This run uses the IHP SG13G2 PDK with a modified .lib file. The gates' delay, capacitance and power values were changed, so the results differ from those of the original IHP SG13G2. The other PDK files (.lef, .gds, wire RC) are unchanged.

## config.mk

```make
export PLATFORM = ihp-sg13g2
export DESIGN_NAME = rx_decoder
export DESIGN_NICKNAME = d
export VERILOG_FILES = /design/src/rtl/rx_decoder_pkg.sv /design/src/rtl/rx_unstuff.sv /design/src/rtl/rx_decoder.sv
export SDC_FILE = /design/constraint.sdc
export NUM_CORES = 1
export LEC_CHECK = 0
export BUFFER_PORTS_ARGS = -buffer_cell sg13g2_buf_2
export CORE_MARGIN = 17
export CORE_UTILIZATION = 41
export DETAILED_ROUTE_END_ITERATION = 6
export LIB_FILES = /design/modified/sg13g2_stdcell_typ_1p20V_25C.lib
export PLACE_DENSITY = 0.63
export SLEW_MARGIN = 20
export SYNTH_ARGS = -nofsm -noshare
export SYNTH_HDL_FRONTEND = slang
export SYNTH_SLANG_ARGS = --single-unit
```

## constraint.sdc

```tcl
create_clock -name clk -period 3.3 [get_ports clk]
set_input_delay 0.33 -clock clk [delete_from_list [all_inputs] [get_ports clk]]
set_output_delay 0.33 -clock clk [all_outputs]
set_load 0.01 [all_outputs]
```

## src/rtl/rx_decoder_pkg.sv

```systemverilog
`default_nettype none
// ============================================================================
//  Package : types
//  Shared line-symbol and receiver-state types for the low-speed receive path.
//    d_port_t   : retimed line symbol (SE0, J, K, SE1)
//    rx_state_t : receive state machine states
//  Revision : 1.0  initial release
// ============================================================================
package types;

  typedef enum logic [1:0] {
    SE0 = 2'b00,
    J   = 2'b01,
    K   = 2'b10,
    SE1 = 2'b11
  } d_port_t;

  typedef enum logic [2:0] {
    IDLE  = 3'd0,
    SYNC  = 3'd1,
    DATA  = 3'd2,
    EOP   = 3'd3,
    ABORT = 3'd4
  } rx_state_t;

  // Run of decoded ones after which the next bit is a stuffed bit.
  localparam int unsigned ONES_LIMIT  = 6;
  // Consecutive J samples needed to leave ABORT.
  localparam int unsigned ABORT_J_LEN = 8;

  // True for the two differential data symbols.
  function automatic logic is_jk(input d_port_t s);
    return (s == J) || (s == K);
  endfunction

endpackage
`default_nettype wire

```

## src/rtl/rx_unstuff.sv

```systemverilog
`default_nettype none
// ============================================================================
//  Module  : rx_unstuff
//  NRZI decoder and bit unstuffer.
//    clk, reset   : clock, synchronous active-high reset
//    i_strobe     : bit-centre strobe; all state advances only on strobe
//    i_q          : retimed line symbol
//    i_count_en   : ones-run tracking active (SYNC and DATA)
//    o_bit        : NRZI-decoded bit of i_q (1 = no transition)
//    o_bit_valid  : decoded data bit is real (not a stuffed bit)
//    o_stuff_err  : stuffed bit decoded as 1 (only with RX_STUFF_CHECK_EN)
//  Configuration macro: RX_STUFF_CHECK_EN
//  Revision : 1.0  initial release
// ============================================================================
module rx_unstuff
  import types::*;
(
  input  logic    clk,
  input  logic    reset,
  input  logic    i_strobe,
  input  d_port_t i_q,
  input  logic    i_count_en,
  output logic    o_bit,
  output logic    o_bit_valid,
  output logic    o_stuff_err
);

  d_port_t    r_prev;
  logic [2:0] r_ones;

  logic w_bit;
  logic w_jk;
  logic w_stuff_slot;

  assign w_bit        = (i_q == r_prev);
  assign w_jk         = is_jk(i_q);
  assign w_stuff_slot = (r_ones == 3'(ONES_LIMIT));

  assign o_bit       = w_bit;
  assign o_bit_valid = i_strobe & i_count_en & w_jk & ~w_stuff_slot;
`ifdef RX_STUFF_CHECK_EN
  assign o_stuff_err = i_strobe & i_count_en & w_jk & w_stuff_slot & w_bit;
`else
  assign o_stuff_err = 1'b0;
`endif

  always_ff @(posedge clk) begin
    if (reset) begin
      r_prev <= J;
      r_ones <= 3'd0;
    end else if (i_strobe) begin
      r_prev <= i_q;
      // The stuffed slot itself, any non-data symbol, or leaving the
      // packet all restart the run.
      if (!i_count_en || !w_jk || w_stuff_slot) begin
        r_ones <= 3'd0;
      end else if (w_bit) begin
        r_ones <= r_ones + 3'd1;
      end else begin
        r_ones <= 3'd0;
      end
    end
  end

endmodule
`default_nettype wire

```

## src/rtl/rx_decoder.sv

```systemverilog
`default_nettype none
// ============================================================================
//  Module  : rx_decoder
//  Packet receive state machine and byte assembly on top of rx_unstuff.
//    clk, reset : 24 MHz clock, synchronous active-high reset
//    q          : retimed line symbol
//    strobe     : one-cycle bit-centre strobe
//    rx_data    : received byte, LSB first on the line
//    rx_valid   : one-cycle pulse, rx_data valid
//    rx_active  : high from SYNC completion to packet end or abort
//    rx_error   : one-cycle pulse on stuff, framing or SE1 error
//    eop        : one-cycle pulse on valid end of packet
//  Configuration macro: RX_STUFF_CHECK_EN (stuff errors abort the packet)
//  Revision : 1.0  initial release
// ============================================================================
module rx_decoder
  import types::*;
(
  input  logic       clk,
  input  logic       reset,
  input  d_port_t    q,
  input  logic       strobe,
  output logic [7:0] rx_data,
  output logic       rx_valid,
  output logic       rx_active,
  output logic       rx_error,
  output logic       eop
);

  rx_state_t  r_state,  w_state_nx;
  logic [7:0] r_data,   w_data_nx;
  logic [2:0] r_bitcnt, w_bitcnt_nx;
  logic [2:0] r_jcnt,   w_jcnt_nx;
  logic       r_valid,  w_valid_nx;
  logic       r_active, w_active_nx;
  logic       r_error,  w_error_nx;
  logic       r_eop,    w_eop_nx;

  logic w_bit;
  logic w_bit_valid;
  logic w_stuff_err;
  logic w_count_en;

  assign w_count_en = (r_state == SYNC) || (r_state == DATA);

  rx_unstuff u_unstuff (
    .clk         (clk),
    .reset       (reset),
    .i_strobe    (strobe),
    .i_q         (q),
    .i_count_en  (w_count_en),
    .o_bit       (w_bit),
    .o_bit_valid (w_bit_valid),
    .o_stuff_err (w_stuff_err)
  );

  always_ff @(posedge clk) begin
    if (reset) begin
      r_state  <= IDLE;
      r_data   <= 8'h00;
      r_bitcnt <= 3'd0;
      r_jcnt   <= 3'd0;
      r_valid  <= 1'b0;
      r_active <= 1'b0;
      r_error  <= 1'b0;
      r_eop    <= 1'b0;
    end else begin
      r_state  <= w_state_nx;
      r_data   <= w_data_nx;
      r_bitcnt <= w_bitcnt_nx;
      r_jcnt   <= w_jcnt_nx;
      r_valid  <= w_valid_nx;
      r_active <= w_active_nx;
      r_error  <= w_error_nx;
      r_eop    <= w_eop_nx;
    end
  end

  always_comb begin
    w_state_nx  = r_state;
    w_data_nx   = r_data;
    w_bitcnt_nx = r_bitcnt;
    w_jcnt_nx   = r_jcnt;
    w_active_nx = r_active;
    w_valid_nx  = 1'b0;
    w_error_nx  = 1'b0;
    w_eop_nx    = 1'b0;

    if (strobe) begin
      unique case (r_state)
        IDLE: begin
          if (q == K) w_state_nx = SYNC;
        end

        SYNC: begin
          if (q == SE1) begin
            w_state_nx = ABORT;
            w_error_nx = 1'b1;
            w_jcnt_nx  = 3'd0;
          end else if (q == SE0) begin
            w_state_nx = IDLE;
          end else if (w_bit) begin
            // Closing K,K of SYNC; the unstuffer has already counted it as a one.
            w_state_nx  = DATA;
            w_active_nx = 1'b1;
            w_bitcnt_nx = 3'd0;
          end
        end

        DATA: begin
          if ((q == SE1) || w_stuff_err) begin
            w_state_nx  = ABORT;
            w_error_nx  = 1'b1;
            w_active_nx = 1'b0;
            w_jcnt_nx   = 3'd0;
          end else if (q == SE0) begin
            w_state_nx = EOP;
            w_error_nx = (r_bitcnt != 3'd0);
          end else if (w_bit_valid) begin
            w_data_nx   = {w_bit, r_data[7:1]};
            w_bitcnt_nx = r_bitcnt + 3'd1;
            w_valid_nx  = (r_bitcnt == 3'd7);
          end
        end

        EOP: begin
          if (q == J) begin
            w_state_nx  = IDLE;
            w_eop_nx    = 1'b1;
            w_active_nx = 1'b0;
          end else if (q != SE0) begin
            w_state_nx  = ABORT;
            w_error_nx  = 1'b1;
            w_active_nx = 1'b0;
            w_jcnt_nx   = 3'd0;
          end
        end

        ABORT: begin
          w_active_nx = 1'b0;
          if (q == J) begin
            if (r_jcnt == 3'(ABORT_J_LEN - 1)) begin
              w_state_nx = IDLE;
              w_jcnt_nx  = 3'd0;
            end else begin
              w_jcnt_nx = r_jcnt + 3'd1;
            end
          end else begin
            w_jcnt_nx = 3'd0;
          end
        end

        default: w_state_nx = IDLE;
      endcase
    end
  end

  assign rx_data   = r_data;
  assign rx_valid  = r_valid;
  assign rx_active = r_active;
  assign rx_error  = r_error;
  assign eop       = r_eop;

endmodule
`default_nettype wire

```

## ihp-sg13g2_excerpts/config.mk

```make
# Excerpt of ihp-sg13g2/config.mk
# A value set with ?= is a default, which the design's own settings replace.
export DONT_USE_CELLS += \
sg13g2_lgcp_1 \
sg13g2_sighold \
sg13g2_slgcp_1 \
sg13g2_dfrbp_2
export IO_PLACER_V ?= Metal2
export IO_PLACER_H ?= Metal3
export MIN_ROUTING_LAYER    ?= Metal2
export MAX_ROUTING_LAYER    ?= Metal5
```

## ihp-sg13g2_excerpts/tech.lef

```lef
# Excerpt of ihp-sg13g2/lef/sg13g2_tech.lef
LAYER Metal1
  TYPE ROUTING ;
  DIRECTION HORIZONTAL ;
  PITCH 0.42 ;
  WIDTH 0.16 ;
END Metal1
LAYER Metal2
  TYPE ROUTING ;
  DIRECTION VERTICAL ;
  PITCH 0.48 ;
  WIDTH 0.20 ;
END Metal2
LAYER Metal3
  TYPE ROUTING ;
  DIRECTION HORIZONTAL ;
  PITCH 0.42 ;
  WIDTH 0.20 ;
END Metal3
LAYER Metal4
  TYPE ROUTING ;
  DIRECTION VERTICAL ;
  PITCH 0.48 ;
  WIDTH 0.20 ;
END Metal4
LAYER Metal5
  TYPE ROUTING ;
  DIRECTION HORIZONTAL ;
  PITCH 0.42 ;
  WIDTH 0.20 ;
END Metal5
# Excerpt of ihp-sg13g2/lef/sg13g2_stdcell.lef
SITE CoreSite
  CLASS CORE ;
  SIZE 0.48 BY 3.78 ;
END CoreSite
```

## ihp-sg13g2_excerpts/setRC.tcl

```tcl
# Excerpt of ihp-sg13g2/setRC.tcl
# kohm/um and pF/um, for estimates until the routed wires are extracted.
set_layer_rc -layer Metal2 -resistance 2.53519E-03 -capacitance 1.69121E-04
set_layer_rc -layer Metal3 -resistance 1.54329E-03 -capacitance 1.82832E-04
set_layer_rc -layer Metal4 -resistance 6.31424E-04 -capacitance 1.66454E-04
set_layer_rc -layer Metal5 -resistance 6.84051E-04 -capacitance 8.57431E-05
set_wire_rc -signal -resistance 2.07259E-03 -capacitance 1.73072E-04
set_wire_rc -clock -resistance 2.48603E-03 -capacitance 1.44812E-04
```

## ihp-sg13g2_excerpts/modified/cells.lib

```liberty
/* modified .lib: these are not the original PDK's values */
/* Excerpt of the modified library that the flow read. Cells: for some kinds of gate, the type with
   the most instances after synthesis of run 1. It also covers part of the worst setup path after
   synthesis of run 1. Some of that path's arcs have their delay table, with only the index points
   near the path's slews and loads. Where several tables fit an arc's edges, the slowest sets its
   delay; tables that set no delay on this path are left out. Further tables are examples, with
   their first few index points only. Other cells, attributes and tables are omitted. */
/* /design/modified/sg13g2_stdcell_typ_1p20V_25C.lib (modified) */
library (sg13g2_stdcell_typ_1p20V_25C) {
  delay_model : table_lookup;
  capacitive_load_unit (1,pf);
  leakage_power_unit : "1pW";
  time_unit : "1ns";
  voltage_unit : "1V";
  nom_voltage : 1.2;
  power_lut_template (POWER_7x7ds1) {
    variable_1 : input_transition_time;
    variable_2 : total_output_net_capacitance;
  }
  lu_table_template (TIMING_DELAY_7x7ds1) {
    variable_1 : input_net_transition;
    variable_2 : total_output_net_capacitance;
  }
  power_lut_template (passive_POWER_7x1ds1) {
    variable_1 : input_transition_time;
  }
  cell (sg13g2_a21oi_1) {
    area : 9.072;
    cell_leakage_power : 113.332;
    pin (Y) {
      direction : "output";
      function : "!((A1*A2)+B1)";
      internal_power () {
        related_pin : "B1";
        rise_power (POWER_7x7ds1) {
          index_1 ("0.0186, 0.0966, 0.174");
          index_2 ("0.001, 0.0234, 0.039");
          values ( \
            "0.00257959, 0.00309428, 0.0030468", \
            "0.00251122, 0.00280801, 0.00286326", \
            "0.00268836, 0.00271996, 0.0027884" \
          );
        }
      }
    }
    pin (A1) {
      direction : "input";
      capacitance : 0.002381;
    }
    pin (A2) {
      direction : "input";
      capacitance : 0.0024091;
    }
    pin (B1) {
      direction : "input";
      capacitance : 0.00227385;
    }
  }
  cell (sg13g2_a221oi_1) {
    area : 14.5152;
    pin (Y) {
      direction : "output";
      function : "!((A1*A2)+(B1*B2)+C1)";
      timing () {
        related_pin : "A2";
        timing_sense : negative_unate;
        timing_type : combinational;
        when : "(A1 * B1 * !B2 * !C1)";
        cell_rise (TIMING_DELAY_7x7ds1) {
          index_1 ("0.0186, 0.0966, 0.174");
          index_2 ("0.001, 0.0234");
          values ( \
            "0.170814, 0.458322", \
            "0.214399, 0.503716", \
            "0.244008, 0.53744" \
          );
        }
      }
    }
    pin (A1) {
      direction : "input";
      capacitance : 0.00234357;
    }
    pin (A2) {
      direction : "input";
      capacitance : 0.00237195;
    }
    pin (B1) {
      direction : "input";
      capacitance : 0.00231038;
    }
    pin (B2) {
      direction : "input";
      capacitance : 0.00238627;
    }
    pin (C1) {
      direction : "input";
      capacitance : 0.00225616;
    }
  }
  cell (sg13g2_a22oi_1) {
    area : 10.8486;
    pin (Y) {
      direction : "output";
      function : "!((A1*A2)+(B1*B2))";
      timing () {
        related_pin : "A1";
        timing_sense : negative_unate;
        timing_type : combinational;
        when : "(A2 * B1)";
        cell_fall (TIMING_DELAY_7x7ds1) {
          index_1 ("0.0966, 0.174, 0.3294");
          index_2 ("0.001, 0.0234, 0.039");
          values ( \
            "0.109564, 0.261661, 0.354681", \
            "0.138912, 0.315531, 0.413234", \
            "0.180236, 0.401496, 0.51496" \
          );
        }
      }
    }
    pin (A1) {
      direction : "input";
      capacitance : 0.00245185;
    }
    pin (A2) {
      direction : "input";
      capacitance : 0.0024456;
    }
    pin (B1) {
      direction : "input";
      capacitance : 0.00239992;
    }
    pin (B2) {
      direction : "input";
      capacitance : 0.00238216;
    }
  }
  cell (sg13g2_and2_1) {
    area : 9.072;
    cell_leakage_power : 176.141;
    pin (X) {
      direction : "output";
      function : "(A*B)";
      timing () {
        related_pin : "A";
        timing_sense : positive_unate;
        timing_type : combinational;
        cell_rise (TIMING_DELAY_7x7ds1) {
          index_1 ("0.0186, 0.0966");
          index_2 ("0.001, 0.0234");
          values ( \
            "0.0702754, 0.143187", \
            "0.104396, 0.17834" \
          );
        }
      }
    }
    pin (A) {
      direction : "input";
      capacitance : 0.00254256;
    }
    pin (B) {
      direction : "input";
      capacitance : 0.00253612;
    }
  }
  cell (sg13g2_buf_1) {
    area : 7.2576;
    cell_leakage_power : 115.833;
    pin (X) {
      direction : "output";
      function : "A";
    }
    pin (A) {
      direction : "input";
      capacitance : 0.00192388;
    }
  }
  cell (sg13g2_buf_8) {
    area : 23.5872;
    pin (X) {
      direction : "output";
      function : "A";
      timing () {
        related_pin : "A";
        timing_sense : positive_unate;
        timing_type : combinational;
        cell_rise (TIMING_DELAY_7x7ds1) {
          index_1 ("0.0186, 0.0966, 0.174");
          index_2 ("0.001, 0.1872");
          values ( \
            "0.0446963, 0.102969", \
            "0.0749428, 0.134156", \
            "0.0946208, 0.155405" \
          );
        }
      }
    }
    pin (A) {
      direction : "input";
      capacitance : 0.00728091;
    }
  }
  cell (sg13g2_dfrbpq_1) {
    area : 48.9888;
    cell_leakage_power : 515.621;
    pin (Q) {
      direction : "output";
      function : "IQ";
      timing () {
        related_pin : "CLK";
        timing_sense : non_unate;
        timing_type : rising_edge;
        cell_rise (TIMING_DELAY_7x7ds1) {
          index_1 ("0.0186, 0.0966");
          index_2 ("0.001, 0.0234");
          values ( \
            "0.137555, 0.194969", \
            "0.170617, 0.228538" \
          );
        }
      }
    }
    pin (CLK) {
      direction : "input";
      capacitance : 0.00196647;
      internal_power () {
        rise_power (passive_POWER_7x1ds1) {
          index_1 ("0.0186, 0.0966, 0.174");
          values ( \
            "0.0148027, 0.0142851, 0.0143204" \
          );
        }
      }
    }
    pin (D) {
      direction : "input";
      capacitance : 0.00100793;
    }
    pin (RESET_B) {
      direction : "input";
      capacitance : 0.00361153;
    }
    ff (IQ,IQN) {
      clear : "RESET_B'";
      clocked_on : "CLK";
      next_state : "D";
    }
  }
  cell (sg13g2_inv_1) {
    area : 5.4432;
    cell_leakage_power : 93.2447;
    pin (Y) {
      direction : "output";
      function : "!(A)";
      timing () {
        related_pin : "A";
        timing_sense : negative_unate;
        timing_type : combinational;
        cell_rise (TIMING_DELAY_7x7ds1) {
          index_1 ("0.0186, 0.0966, 0.174");
          index_2 ("0.001, 0.0234");
          values ( \
            "0.0269398, 0.111215", \
            "0.0521818, 0.166866", \
            "0.0647917, 0.210949" \
          );
        }
      }
    }
    pin (A) {
      direction : "input";
      capacitance : 0.00263805;
    }
  }
  cell (sg13g2_mux2_1) {
    area : 18.144;
    cell_leakage_power : 381.825;
    pin (X) {
      direction : "output";
      function : "(!S*A0)+(S*A1)";
      timing () {
        related_pin : "A0";
        timing_sense : positive_unate;
        timing_type : combinational;
        cell_rise (TIMING_DELAY_7x7ds1) {
          index_1 ("0.0186, 0.0966");
          index_2 ("0.001, 0.0234, 0.039");
          values ( \
            "0.0824283, 0.156109, 0.202423", \
            "0.119481, 0.193509, 0.239924" \
          );
        }
      }
    }
    pin (A0) {
      direction : "input";
      capacitance : 0.00230786;
    }
    pin (A1) {
      direction : "input";
      capacitance : 0.00239423;
    }
    pin (S) {
      direction : "input";
      capacitance : 0.00419176;
    }
  }
  cell (sg13g2_nand2_1) {
    area : 7.2576;
    cell_leakage_power : 81.2456;
    pin (Y) {
      direction : "output";
      function : "!(A*B)";
      timing () {
        related_pin : "A";
        timing_sense : negative_unate;
        timing_type : combinational;
        cell_rise (TIMING_DELAY_7x7ds1) {
          index_1 ("0.0186, 0.0966");
          index_2 ("0.001, 0.0234, 0.039");
          values ( \
            "0.0188559, 0.072094, 0.10798", \
            "0.0362756, 0.107496, 0.144662" \
          );
        }
      }
      internal_power () {
        related_pin : "B";
        rise_power (POWER_7x7ds1) {
          index_1 ("0.0186, 0.0966, 0.174");
          index_2 ("0.001, 0.0234");
          values ( \
            "0.00349103, 0.00375508", \
            "0.00321801, 0.00351145", \
            "0.00342622, 0.00340109" \
          );
        }
      }
    }
    pin (A) {
      direction : "input";
      capacitance : 0.00297251;
    }
    pin (B) {
      direction : "input";
      capacitance : 0.00306746;
    }
  }
  cell (sg13g2_nor2_1) {
    area : 7.2576;
    cell_leakage_power : 128.531;
    pin (Y) {
      direction : "output";
      function : "!(A+B)";
      timing () {
        related_pin : "A";
        timing_sense : negative_unate;
        timing_type : combinational;
        cell_rise (TIMING_DELAY_7x7ds1) {
          index_1 ("0.0186, 0.0966, 0.174");
          index_2 ("0.001, 0.0234, 0.039");
          values ( \
            "0.0566297, 0.233438, 0.35464", \
            "0.0885743, 0.275454, 0.397063", \
            "0.105932, 0.312115, 0.435275" \
          );
        }
      }
    }
    pin (A) {
      direction : "input";
      capacitance : 0.00316231;
    }
    pin (B) {
      direction : "input";
      capacitance : 0.00303582;
    }
  }
  cell (sg13g2_o21ai_1) {
    area : 9.072;
    cell_leakage_power : 122.841;
    pin (Y) {
      direction : "output";
      function : "!((A1+A2)*B1)";
      timing () {
        related_pin : "A1";
        timing_sense : negative_unate;
        timing_type : combinational;
        cell_rise (TIMING_DELAY_7x7ds1) {
          index_1 ("0.0186, 0.0966");
          index_2 ("0.001, 0.0234, 0.039");
          values ( \
            "0.0594889, 0.199028, 0.294576", \
            "0.08486, 0.227868, 0.323668" \
          );
        }
      }
    }
    pin (A1) {
      direction : "input";
      capacitance : 0.00300068;
    }
    pin (A2) {
      direction : "input";
      capacitance : 0.00297313;
    }
    pin (B1) {
      direction : "input";
      capacitance : 0.00285657;
    }
  }
  cell (sg13g2_or2_1) {
    area : 9.072;
    cell_leakage_power : 116.044;
    pin (X) {
      direction : "output";
      function : "(A+B)";
      timing () {
        related_pin : "A";
        timing_sense : positive_unate;
        timing_type : combinational;
        cell_rise (TIMING_DELAY_7x7ds1) {
          index_1 ("0.0186, 0.0966");
          index_2 ("0.001, 0.0234");
          values ( \
            "0.0789134, 0.171277", \
            "0.130943, 0.224039" \
          );
        }
      }
    }
    pin (A) {
      direction : "input";
      capacitance : 0.00237;
    }
    pin (B) {
      direction : "input";
      capacitance : 0.00220524;
    }
  }
  cell (sg13g2_tiehi) {
    area : 7.2576;
    cell_leakage_power : 94.6477;
    pin (L_HI) {
      direction : "output";
      function : "1";
    }
  }
  cell (sg13g2_xnor2_1) {
    area : 14.5152;
    cell_leakage_power : 202.558;
    pin (Y) {
      direction : "output";
      function : "!(A^B)";
      timing () {
        related_pin : "B";
        timing_sense : positive_unate;
        timing_type : combinational;
        when : "A";
        cell_rise (TIMING_DELAY_7x7ds1) {
          index_1 ("0.0186, 0.0966");
          index_2 ("0.001, 0.0234");
          values ( \
            "0.087132, 0.172667", \
            "0.128424, 0.215887" \
          );
        }
      }
    }
    pin (A) {
      direction : "input";
      capacitance : 0.00511583;
    }
    pin (B) {
      direction : "input";
      capacitance : 0.00463036;
    }
  }
}
```

The following results are with the modified .lib, not the original.
Word-level counts from Yosys, hierarchy flattened. Index checks and enable logic that the tools add are counted.

Word-level logic and storage cells: 111. Register bits: 26. Output and inout port bits: 12.

Eq/ne operators: 27. Add/subtract/negate cells: 3. Bitwise gates (word level): 10. Reduce and logical (&&, ||, !) cells: 21. Mux-type cells: 40.

Operators with widths (number): $mux W3 (23); $ne A2 B2 Y1 const B (10); $pmux W3 S5 (1); $reduce_and A7 Y1 (2); $eq A3 B3 Y1 const B (4); $mux W1 (12); $reduce_and A5 Y1 (2); $add A3 B1 Y3 const B (3); $pmux W3 S3 (1); $reduce_and A8 Y1 (1); $not A1 Y1 (7); $eq A3 B2 Y1 const B (2); $ne A2 B1 Y1 const B (3); $pmux W3 S2 (1); $reduce_or A6 Y1 (1); $eq A2 B2 Y1 const B (2); $logic_or A1 B1 Y1 (4); $ne A4 B2 Y1 const B (1); $pmux W1 S4 (1); $reduce_bool A2 Y1 (2); $reduce_bool A4 Y1 (1); $reduce_or A2 Y1 (2); $and A1 B1 Y1 (3); $eq A3 B1 Y1 const B (1); other kinds (10) (11).

Longest topological paths before layout. Gate-level depths: netlist of run 1.

Word-level depth: 9. Mapped depth: 7.

Cells and area by module. From an unflattened synthesis of run 1, not the netlist that was laid out.

Cells, all modules: 207. Area total of the unflattened synthesis: 2969.9 µm².

By module, submodules not included: rx_decoder (area an instance 2393.0 µm², cells each 170, times used 1); rx_unstuff (area an instance 577.0 µm², cells each 37, times used 1).

Worst setup path before layout of run 1. OpenSTA, ideal clock, no wires.

Kind: input to register. Start: input q[1]. End: register r_bitcnt[2]. Stages: 6. Library setup time: 0.113 ns. Buffers on the path: 1. Data arrival time: 1.142 ns. Slack: 2.046 ns. Cell sequence: buf_8 -> xnor2_1 -> a22oi_1 -> a221oi_1 -> a21o_1 -> a21oi_2.

Word-level cells in the longest chain between the ends: 6.

RTL lines: start: declaration (RTL line rx_decoder.sv:21) `input d_port_t q,`; $eq A2 B1 Y1 / $eq A2 B2 Y1 (equally long branches) (RTL line rx_decoder_pkg.sv:33) `return (s == J) || (s == K);`; $logic_or A1 B1 Y1 (RTL line rx_decoder_pkg.sv:33); $and A1 B1 Y1 (2 in a row) (RTL line rx_unstuff.sv:40) `assign o_bit_valid = i_strobe & i_count_en & w_jk & ~w_stuff_slot;`; $ne A2 B1 Y1 (no line); $reduce_and A8 Y1 (no line) (*); end signal: assignment (RTL line rx_decoder.sv:70) `r_bitcnt <= w_bitcnt_nx;`; end: declaration (RTL line rx_decoder.sv:32) `logic [2:0] r_bitcnt, w_bitcnt_nx;`.

Mark *: on every way between the ends. The rest lies on a longest branch, timed or not. A chain may end at the register's enable or synchronous reset.

Worst setup path after layout of run 1.
Start: input q[1]. End: register r_data[7] (netlist: rx_data[7]).

Word-level cells in the longest chain between the ends: 5.

RTL lines: $eq A2 B1 Y1 / $eq A2 B2 Y1 (equally long branches) (RTL line rx_decoder_pkg.sv:33); $logic_or A1 B1 Y1 (RTL line rx_decoder_pkg.sv:33); $and A1 B1 Y1 (2 in a row) (RTL line rx_unstuff.sv:40); $reduce_and A5 Y1 (no line); end signal: assignment (RTL line rx_decoder.sv:69) `r_data <= w_data_nx;`; end: declaration (RTL line rx_decoder.sv:31) `logic [7:0] r_data, w_data_nx;`.

Parallel ways exist; a longest one is shown, timed or not.

Cells and area after synthesis of run 1, for the excerpt's cell types.
Instances and area: dfrbpq_1 (number 26, total area 1273.7 µm²); nand2_1 (number 25, total area 181.4 µm²); a21oi_1 (number 21, total area 190.5 µm²); inv_1 (number 12, total area 65.3 µm²); o21ai_1 (number 10, total area 90.7 µm²); buf_1 (number 10, total area 72.6 µm²); and2_1 (number 7, total area 63.5 µm²); nor2_1 (number 7, total area 50.8 µm²); a22oi_1 (number 6, total area 65.1 µm²); mux2_1 (number 5, total area 90.7 µm²); or2_1 (number 4, total area 36.3 µm²); a221oi_1 (number 2, total area 29.0 µm²); xnor2_1 (number 2, total area 29.0 µm²); buf_8 (number 1, total area 23.6 µm²); tiehi (number 1, total area 7.3 µm²); types not in the excerpt (13) (number 51, total area 564.3 µm²); all cells (number 190, total area 2833.9 µm²).

Worst setup path after synthesis of run 1, arc by arc. OpenSTA, ideal clock, no wires.

Kind: input to register. Input arrival: 0.3300 ns.

Arc by arc: buf_8 (timing arc A -> X, transitions rise -> rise, slew at the input 0.0000 ns, fanout 6, load 0.0193 pF, arc delay 0.0432 ns, arrival at the output 0.3732 ns); xnor2_1 (timing arc B -> Y, transitions rise -> rise, slew at the input 0.0179 ns, fanout 2, load 0.0054 pF, arc delay 0.1034 ns, arrival at the output 0.4766 ns); a22oi_1 (timing arc A1 -> Y, transitions rise -> fall, slew at the input 0.0980 ns, fanout 3, load 0.0070 pF, arc delay 0.1511 ns, arrival at the output 0.6277 ns); a221oi_1 (timing arc A2 -> Y, transitions fall -> rise, slew at the input 0.1122 ns, fanout 1, load 0.0022 pF, arc delay 0.2366 ns, arrival at the output 0.8643 ns); a21o_1 (timing arc A2 -> X, transitions rise -> rise, slew at the input 0.1453 ns, fanout 1, load 0.0046 pF, arc delay 0.2081 ns, arrival at the output 1.0725 ns); a21oi_2 (timing arc A1 -> Y, transitions rise -> fall, slew at the input 0.0523 ns, fanout 1, load 0.0010 pF, arc delay 0.0692 ns, arrival at the output 1.1417 ns).

Data arrival time: 1.1417 ns. Required time: 3.1875 ns. Slack: 2.0458 ns.

The following results are with the modified .lib, not the original.
==> impl_metrics.yaml, run 1 <==
status:
  status: "completed"
cts:
  cts_hold_buffers: 0
  root_buffer: "buf_4"
  postCtsSetupBuffers: 0
  clk_latency_ps: 150
  clockBufferDepth: 2
  ctsResizeCount: 0
  cts_made_buffers: 5
  clock_sinks: 26
  htree_levels: 2
  cts_tree: "done"
  path_clk_slew_ps: 30
placement:
  place_hpwl_um: 3580
  dp_cells: 232
  gp_congestion: 0.449
  io_buffers: 16
  placed_area_um2: 3140
finish:
  syn2layout_area_growth_pct: 14.1
  final_area_um2: 3240
  fin_nets: 244
  final_cells: 239
  drive_gt1_share_pct: 12.1
  fill_cells: 406
  multi_input_area_um2: 1380
  diodes: 0
  ff_latch_area_um2: 1270
power:
  pwr-share-comb_pct: 8.4
  ir_drop_mv: 1.59
  power.density_nw_per_um2: 254
  power_uw: 821
  power_leakage_nw: 333
  swShare_pct: 11.1
  power_frac_clock_pct: 20.6
  switching_power_uw: 90.8
  internal_power_uw: 730
  p_seq_share_pct: 71.0
worst_setup_path:
  worstSetupStartpointType: "input port"
  r2r-end: "rx_data[7]$_SDFFE_PP0P_"
  worst-r2r-cell-count: 7
  regToRegStartpoint: "r_state[2]$_SDFFE_PP0P_"
  required_ps: 3320
  path_class: "input port to flop"
  cp-end-kind: "flop"
  worstPathArrival_ps: 1340
  cp_max_fo: 8
  r2r_slack_ps: 2000
worst_hold_path:
  min_from: "u_unstuff.r_prev[0]$_SDFFE_PP1P_"
  holdPathEnd: "u_unstuff.r_prev[0]$_SDFFE_PP1P_"
  hold_path.class: "flop to flop"
  hold_depth: 2
logic_synthesis:
  yosys-top-cells-count: "26 x dfrbpq_1, 25 x nand2_1, 21 x a21oi_1"
  synth_top_cells_by_area: "dfrbpq_1 45%, a21oi_1 6.7%, nand2_1 6.4%"
  synthCells: 190
  ys_types: 28
  yosys.cell_count.top_type: "dfrbpq_1"
  ys_warn_count: 1
  synth_top_area_share_pct: 44.9
  synth_largest_area_cell: "dfrbpq_1"
  synth.ff_latch_count: 26
  syn_area_um2: 2830
  synth_area_per_cell_um2: 14.9
  synth_flop_cell: "dfrbpq_1"
  seq_area_frac_synth_pct: 44.9
route:
  highest_layer: "Metal4"
  detail-route-antenna-nets: 0
  wl_metal2_um: 2440
  wl_metal3_um: 2140
  viasPerCell: 5.69
  routedWlPerCell_um: 19.5
  dr.pass1.iters: 4
  metal4_wirelength_um: 77
  vias: 1360
  drc: 0
  wl_um: 4660
  drt_iter0_drc: 66
sta:
  fin_crit_ps: 1320
  finalCritPeriodShare_pct: 40.0
  hold_viol_final: 0
  setup_viol: 0
  max_clock_freq_ghz: 0.757
  tightest_slew_ps: 274
  skew_ps: 2.17
  rsz0062_at_grt: "no"
  drv_fanout: 0
  finalSetupTns_ps: 0
  max_slew_margin_pct: 89.1
  maxSlewViolCount: 0
global_route:
  grt_pass1_wl_um: 7990
  grt_max_degree: 9
  grt_pass1_vias: 1409
  antenna_found_initial: 0
  grt_overflow_total: 0
  gr-usage-all-layers_pct: 5.05
floorplan:
  rows: 21
  tap-cell-count: 0
  die_height_um: 117
  core-area_um2: 6550
  dieArea_um2: 13700
  die_w_um: 117
  io_pins: 17
  start_util_pct: 43.2
job:
  cap_violations: 0
==> metrics by stage <==
step	util [%]	setup WS, ps	hold WS [ps]
final	49.4	1980	278
after global routing	49.4	1820	298
after CTS	49.4	1950	278
after detailed placement	48.0	1790	269
after global placement	48.0	1840	270
after floorplan	-	2050	255
==> critical path, stage by stage <==
cell and delay [ps]:
buf_2 80, xnor2_1 210, a21oi_2 170, and3_2 230, buf_1 140, nand2b_1 70
a21oi_1 110
==> flip-flops by register name, indices dropped and copies added (netlist names) <==
| signal | flops |
|---|---|
| u_unstuff.r_ones | 3 |
| r_state | 3 |
| rx_valid | 1 |
| rx_error | 1 |
| r_bitcnt | 3 |
| r_jcnt | 3 |
| rx_active | 1 |
| u_unstuff.r_prev | 2 |
| rx_data | 8 |
| eop | 1 |
==> power groups by stage <==
stage	logic, mW	clock network (mW)	registers (mW)
floorplan	0.0554	0	0.587
finish	0.0690	0.169	0.583
global route	0.0770	0.188	0.582
global placement	0.0680	0	0.588
detailed placement	0.0686	0	0.588
CTS	0.0689	0.178	0.582
==> how the worst max path moves through the flow <==
stage | startpoint | end | slack (ps) | depth (start not counted)
final | q[1] | rx_data[7]$_SDFFE_PP0P_ | 1980 | 7
after global routing | r_state[2]$_SDFFE_PP0P_ | rx_data[7]$_SDFFE_PP0P_ | 1820 | 7
after CTS | q[1] | rx_data[7]$_SDFFE_PP0P_ | 1950 | 7
after detailed placement | q[1] | rx_data[7]$_SDFFE_PP0P_ | 1790 | 7
after global placement | q[1] | rx_data[7]$_SDFFE_PP0P_ | 1840 | 7
after floorplan | q[1] | r_bitcnt[2]$_SDFFE_PP0P_ | 2050 | 6
==> metal layers <==
metal | track usage [%] | vias up
Metal1 | - | 748
Metal2 | 12.5 | 594
Metal3 | 8.21 | 18
Metal4 | 0 | 0
Metal5 | 0 | -
==> logic make-up after synthesis <==
kind of cell    share of synthesized area, %
compound gates                          18.4
xor+xnor                                1.02
buf+inv                                 6.21
flops                                   44.9
mux                                     3.20
other cells                            0.256
simple gates                            26.0
==> final cells by class <==
class / instances / share of cell area [%]
Clock buffer: 7 / 2.80
Inverter: 12 / 2.02
Multi-Input combinational cell: 139 / 42.6
Sequential cell: 26 / 39.4
Tie cell: 26 / 5.83
Timing Repair Buffer: 29 / 7.40
==> cells in the final DEF (no fill, tap or decap), types with 6 or more instances in the layout <==
cell and n:
a21oi_1 21, and2_1 7, tiehi 26, dfrbpq_1 26, buf_1 13, o21ai_1 10, nand3_1 6, inv_1 12
buf_2 18, nand2_1 25, a21o_1 8, nor2b_1 6, nor2_1 7, a22oi_1 6
(Power assumes the default switching activity.)
==> run 2: changes to the inputs <==
PLACE_DENSITY = 0.65   (was 0.63)
clock period = 1.2 ns   (was 3.3 ns; I/O delays follow)
The following results are with the modified .lib, not the original.
==> run 2 against run 1 <==
Against the previous run: count of clock-buffer cells in the layout stayed put; first-iteration DRC count is 140% higher; clock skew is 2.3 ps higher; design area is 3.9% higher; critical path depth is 2 lower; clock power grew to 2.8 times the previous value; die area stayed put; core utilization is 1.9 points higher; setup slack worse by 1900 ps; critical path type is now flop to flop; critical endpoint is now r_bitcnt[2]$_SDFFE_PP0P_.
==> impl_metrics.yaml, run 2 (same netlist as run 1, synthesis figures left out) <==
route:
  wl_um: 4720
  wl_metal2_um: 2530
  viasPerCell: 5.69
  detail-route-antenna-nets: 0
  drt_iter0_drc: 160
  metal4_wirelength_um: 125
  wl_metal3_um: 2060
  routedWlPerCell_um: 18.6
  drc: 0
  vias: 1440
  dr.pass1.iters: 4
worst_setup_path:
  critical_path.startpoint: "u_unstuff.r_prev[1]$_SDFFE_PP0P_"
  worstPathArrival_ps: 1190
  worstSetupStartpointType: "flop"
  cp-end-kind: "flop"
  cp_max_fo: 3
  regToRegStartpoint: "u_unstuff.r_prev[1]$_SDFFE_PP0P_"
  path_class: "flop to flop"
  required_ps: 1240
  r2r_slack_ps: 60
sta:
  max_slew_margin_pct: 91.7
  fin_crit_ps: 1140
  tightest_slew_ps: 208
  skew_ps: 4.43
  rsz0062_at_grt: "yes"
  hold_viol_final: 0
  maxSlewViolCount: 0
  max_clock_freq_ghz: 0.874
  setup_viol: 0
  whs_ps: 143
  finalCritPeriodShare_pct: 95.3
  drv_fanout: 0
power:
  power_leakage_nw: 316
  switching_power_uw: 266
  p_seq_share_pct: 69.8
  power_frac_clock_pct: 20.8
  ir_drop_mv: 3.45
  power_mw: 2.29
  internal_power_mw: 2.02
  swShare_pct: 11.6
  power.density_nw_per_um2: 681
  pwr-share-comb_pct: 9.4
global_route:
  grt_pass1_vias: 1433
  antenna_found_initial: 0
  grt_pass1_wl_um: 8050
  grt_overflow_total: 0
  gr-usage-all-layers_pct: 5.10
  grt_max_degree: 9
floorplan:
  dieArea_um2: 13700
  die_height_um: 117
  die_w_um: 117
  tap-cell-count: 0
  start_util_pct: 43.2
  io_pins: 17
  core-area_um2: 6550
  rows: 21
finish:
  syn2layout_area_growth_pct: 18.6
  largest_register_ffs: 8
  final_cell_mix: "26 x dfrbpq_1, 26 x tiehi, 25 x nand2_1, 25 x buf_1"
  drive_gt1_share_pct: 13.8
  diodes: 0
  fin_nets: 258
worst_hold_path:
  min_from: "reset"
  hold_path.class: "input port to flop"
placement:
  gp_congestion: 0.456
  io_buffers: 16
  place_hpwl_um: 3690
cts:
  clock_sinks: 26
  cts_made_buffers: 5
  path_clk_slew_ps: 40
  clk_latency_ps: 150
  cts_tree: "done"
  htree_levels: 2
  root_buffer: "buf_4"
  clockBufferDepth: 2
status:
  status: "completed"
job:
  cap_violations: 0
[run 2: path summary, 6_finish.rpt]
check	endpoint	cells after the start
max	r_bitcnt[2]$_SDFFE_PP0P_	5
min	eop$_SDFF_PP0_	2
max reg2reg	r_bitcnt[2]$_SDFFE_PP0P_	5
min reg2reg	rx_data[0]$_SDFFE_PP0P_	2
[run 2: per-layer routing]
| metal | part of all wire (%) | GRT usage (%) |
|---|---|---|
| Metal4 | 2.7 | 0.277 |
| Metal2 | 54 | 13.0 |
| Metal5 | 0 | 0 |
| Metal3 | 44 | 7.88 |
[run 2: through the flow]
step                utilization [%]  setup TNS, ps  cell area, µm²  worst slack (ps)  instances
global route                   51.3          -9.64            3360             -5.27        253
detailed placement             49.4              0            3240              30.1        245
finish                         51.3              0            3360              56.3        253
floorplan                         -              0            3020               123        215
CTS                            50.8              0            3330              11.8        252
global placement               49.4              0            3240              42.6        245
[run 2: repair_timing]
action                     in CTS  in global routing
hold buffers                    0                  0
setup buffers                   0                  1
setup endpoints to repair       0                  8
resized for setup               0                  5
[run 2: worst max-delay path, stage by stage (launching register included)]
cell      delay (ps)
dfrbpq_1         180
xnor2_1          140
a22oi_1          170
a221oi_1         260
a21o_1           220
a21oi_2           80
[run 2: cell type report]
cell class,instances,area (µm²)
inverters,12,65.3
fillers,412,3190
repair buffers,43,345
tie cells,26,189
clock buffers,7,90.7
flip-flops and latches,26,1270
multi-input cells,139,1400
[run 2: power groups by stage]
| stage | sequential [mW] | clock (mW) | combinational [mW] |
|---|---|---|---|
| 4_1_cts | 1.60 | 0.493 | 0.209 |
| 2_1_floorplan | 1.62 | 0 | 0.152 |
| 3_3_place_gp | 1.62 | 0 | 0.208 |
| 3_5_place_dp | 1.62 | 0 | 0.208 |
| 5_1_grt | 1.60 | 0.527 | 0.238 |
| 6_report | 1.60 | 0.476 | 0.215 |
==> run 3: changes to the inputs <==
PLACE_DENSITY = unset   (was 0.65)
PLACE_DENSITY_LB_ADDON = 0.2   (was unset)
The following results are with the modified .lib, not the original.
==> run 3 against run 2 <==
Against the previous run: total power grew 0.59%; non-clock buffer count grew 7; setup slack gained 20 ps; core utilization grew 0.72 points; hold slack lost 12 ps; die area is the same; first-iteration DRC count shrank 31%; register-to-register slack gained 20 ps; cell count grew 2.8%.
==> impl_metrics.yaml, run 3 (same netlist as run 1, synthesis figures left out) <==
route:
  wl_um: 4830
  drt_iter0_drc: 110
  detail-route-antenna-nets: 0
  vias: 1463
  dr.pass1.iters: 4
  viasPerCell: 5.63
  routedWlPerCell_um: 18.6
  drc: 0
cts:
  cts_tree: "done"
  clk_latency_ps: 150
  cts_made_buffers: 5
  path_clk_slew_ps: 40
  clockBufferDepth: 2
  clock_sinks: 26
  htree_levels: 2
  root_buffer: "buf_4"
finish:
  fin_nets: 265
  drive_gt1_share_pct: 14.2
  final_cell_mix: "32 x buf_1, 26 x tiehi, 25 x nand2_1"
  diodes: 0
  final_util_pct: 52.0
  syn2layout_area_growth_pct: 20.2
  layout_commonest_cell: "buf_1"
  largest_register_ffs: 8
sta:
  finalSetupTns_ps: 0
  setup_slack_ps: 76.0
  fin_crit_ps: 1120
  maxSlewViolCount: 0
  setup_viol: 0
  hold_viol_final: 0
  finalCritPeriodShare_pct: 93.7
  max_slew_margin_pct: 90.9
  skew_ps: 11.0
  max_clock_freq_ghz: 0.890
  rsz0062_at_grt: "yes"
  drv_fanout: 0
  tightest_slew_ps: 227
worst_setup_path:
  cp-end-kind: "flop"
  path_class: "flop to flop"
  worstSetupStartpointType: "flop"
  regToRegStartpoint: "u_unstuff.r_ones[1]$_SDFFE_PP0P_"
  cp_max_fo: 3
  required_ps: 1230
  critical_path.startpoint: "u_unstuff.r_ones[1]$_SDFFE_PP0P_"
  worstPathArrival_ps: 1160
floorplan:
  die_height_um: 117
  rows: 21
  tap-cell-count: 0
  die_w_um: 117
  io_pins: 17
  core-area_um2: 6550
  start_util_pct: 43.2
  dieArea_um2: 13700
placement:
  io_buffers: 16
  place_hpwl_um: 3760
  post-place-ws_ps: 44.1
  gp_congestion: 0.447
global_route:
  grt_pass1_wl_um: 7940
  antenna_found_initial: 0
  gr-usage-all-layers_pct: 5.05
  use_metal2_pct: 12.4
  metal4_usage_pct: 0
  grt_overflow_total: 0
  grt_pass1_vias: 1401
  grt_max_degree: 9
  grt_busiest_layer: "Metal2"
  grt_use_metal3_pct: 8.34
job:
  cap_violations: 0
power:
  power.density_nw_per_um2: 676
  power_leakage_nw: 313
  ir_drop_mv: 14.7
worst_hold_path:
  min_from: "reset"
  hold_path.class: "input port to flop"
status:
  status: "completed"
run 3: stage by stage:
step	hold slack (ps)	total power [mW]	area, µm²	cells
2_1_floorplan	255	1.77	3020	215
4_1_cts	139	2.31	3360	256
5_1_grt	148	2.37	3410	260
3_5_place_dp	279	1.83	3270	249
6_report	131	2.30	3410	260
3_3_place_gp	273	1.83	3270	249
run 3: layout make-up:
class                      count  area (µm²)
fill                         411        3150
multi-input combinational    139        1390
sequential                    26        1280
timing repair buffer          50         396
tie                           26         189
clock buffer                   7        90.7
inverter                      12        67.1
run 3: what timing repair did:
action,4_1_cts,5_1_grt
setup buffers,0,4
hold buffers,0,0
setup endpoints to repair,0,12
gates resized for setup,0,7
run 3: power by group:
group	internal, mW	total [mW]	switching [mW]
registers	1.59	1.60	0.00693
logic	0.121	0.222	0.101
clock network	0.316	0.481	0.165
run 3: worst paths after layout:
path                                                          to  slack (ps)  cells after the start
worst max-delay path                    r_bitcnt[2]$_SDFFE_PP0P_          80                      5
worst min-delay path            u_unstuff.r_ones[0]$_SDFFE_PP0P_         130                      2
worst max register to register          r_bitcnt[2]$_SDFFE_PP0P_          80                      5
worst min register to register           rx_data[4]$_SDFFE_PP0P_         280                      2
run 3: worst max-delay path, stage by stage (launching register included):
cell	delay (ps)
dfrbpq_1	160
nor2b_2	170
a21oi_2	150
a21o_1	230
a21o_1	200
a21oi_2	90
run 3: routing by layer:
layer	vias to the layer above	part of all wire [%]	routed length [µm]
Metal1	791	-	-
Metal2	654	52	2520
Metal3	18	47	2250
Metal4	0	1.4	70
Metal5	-	0	0
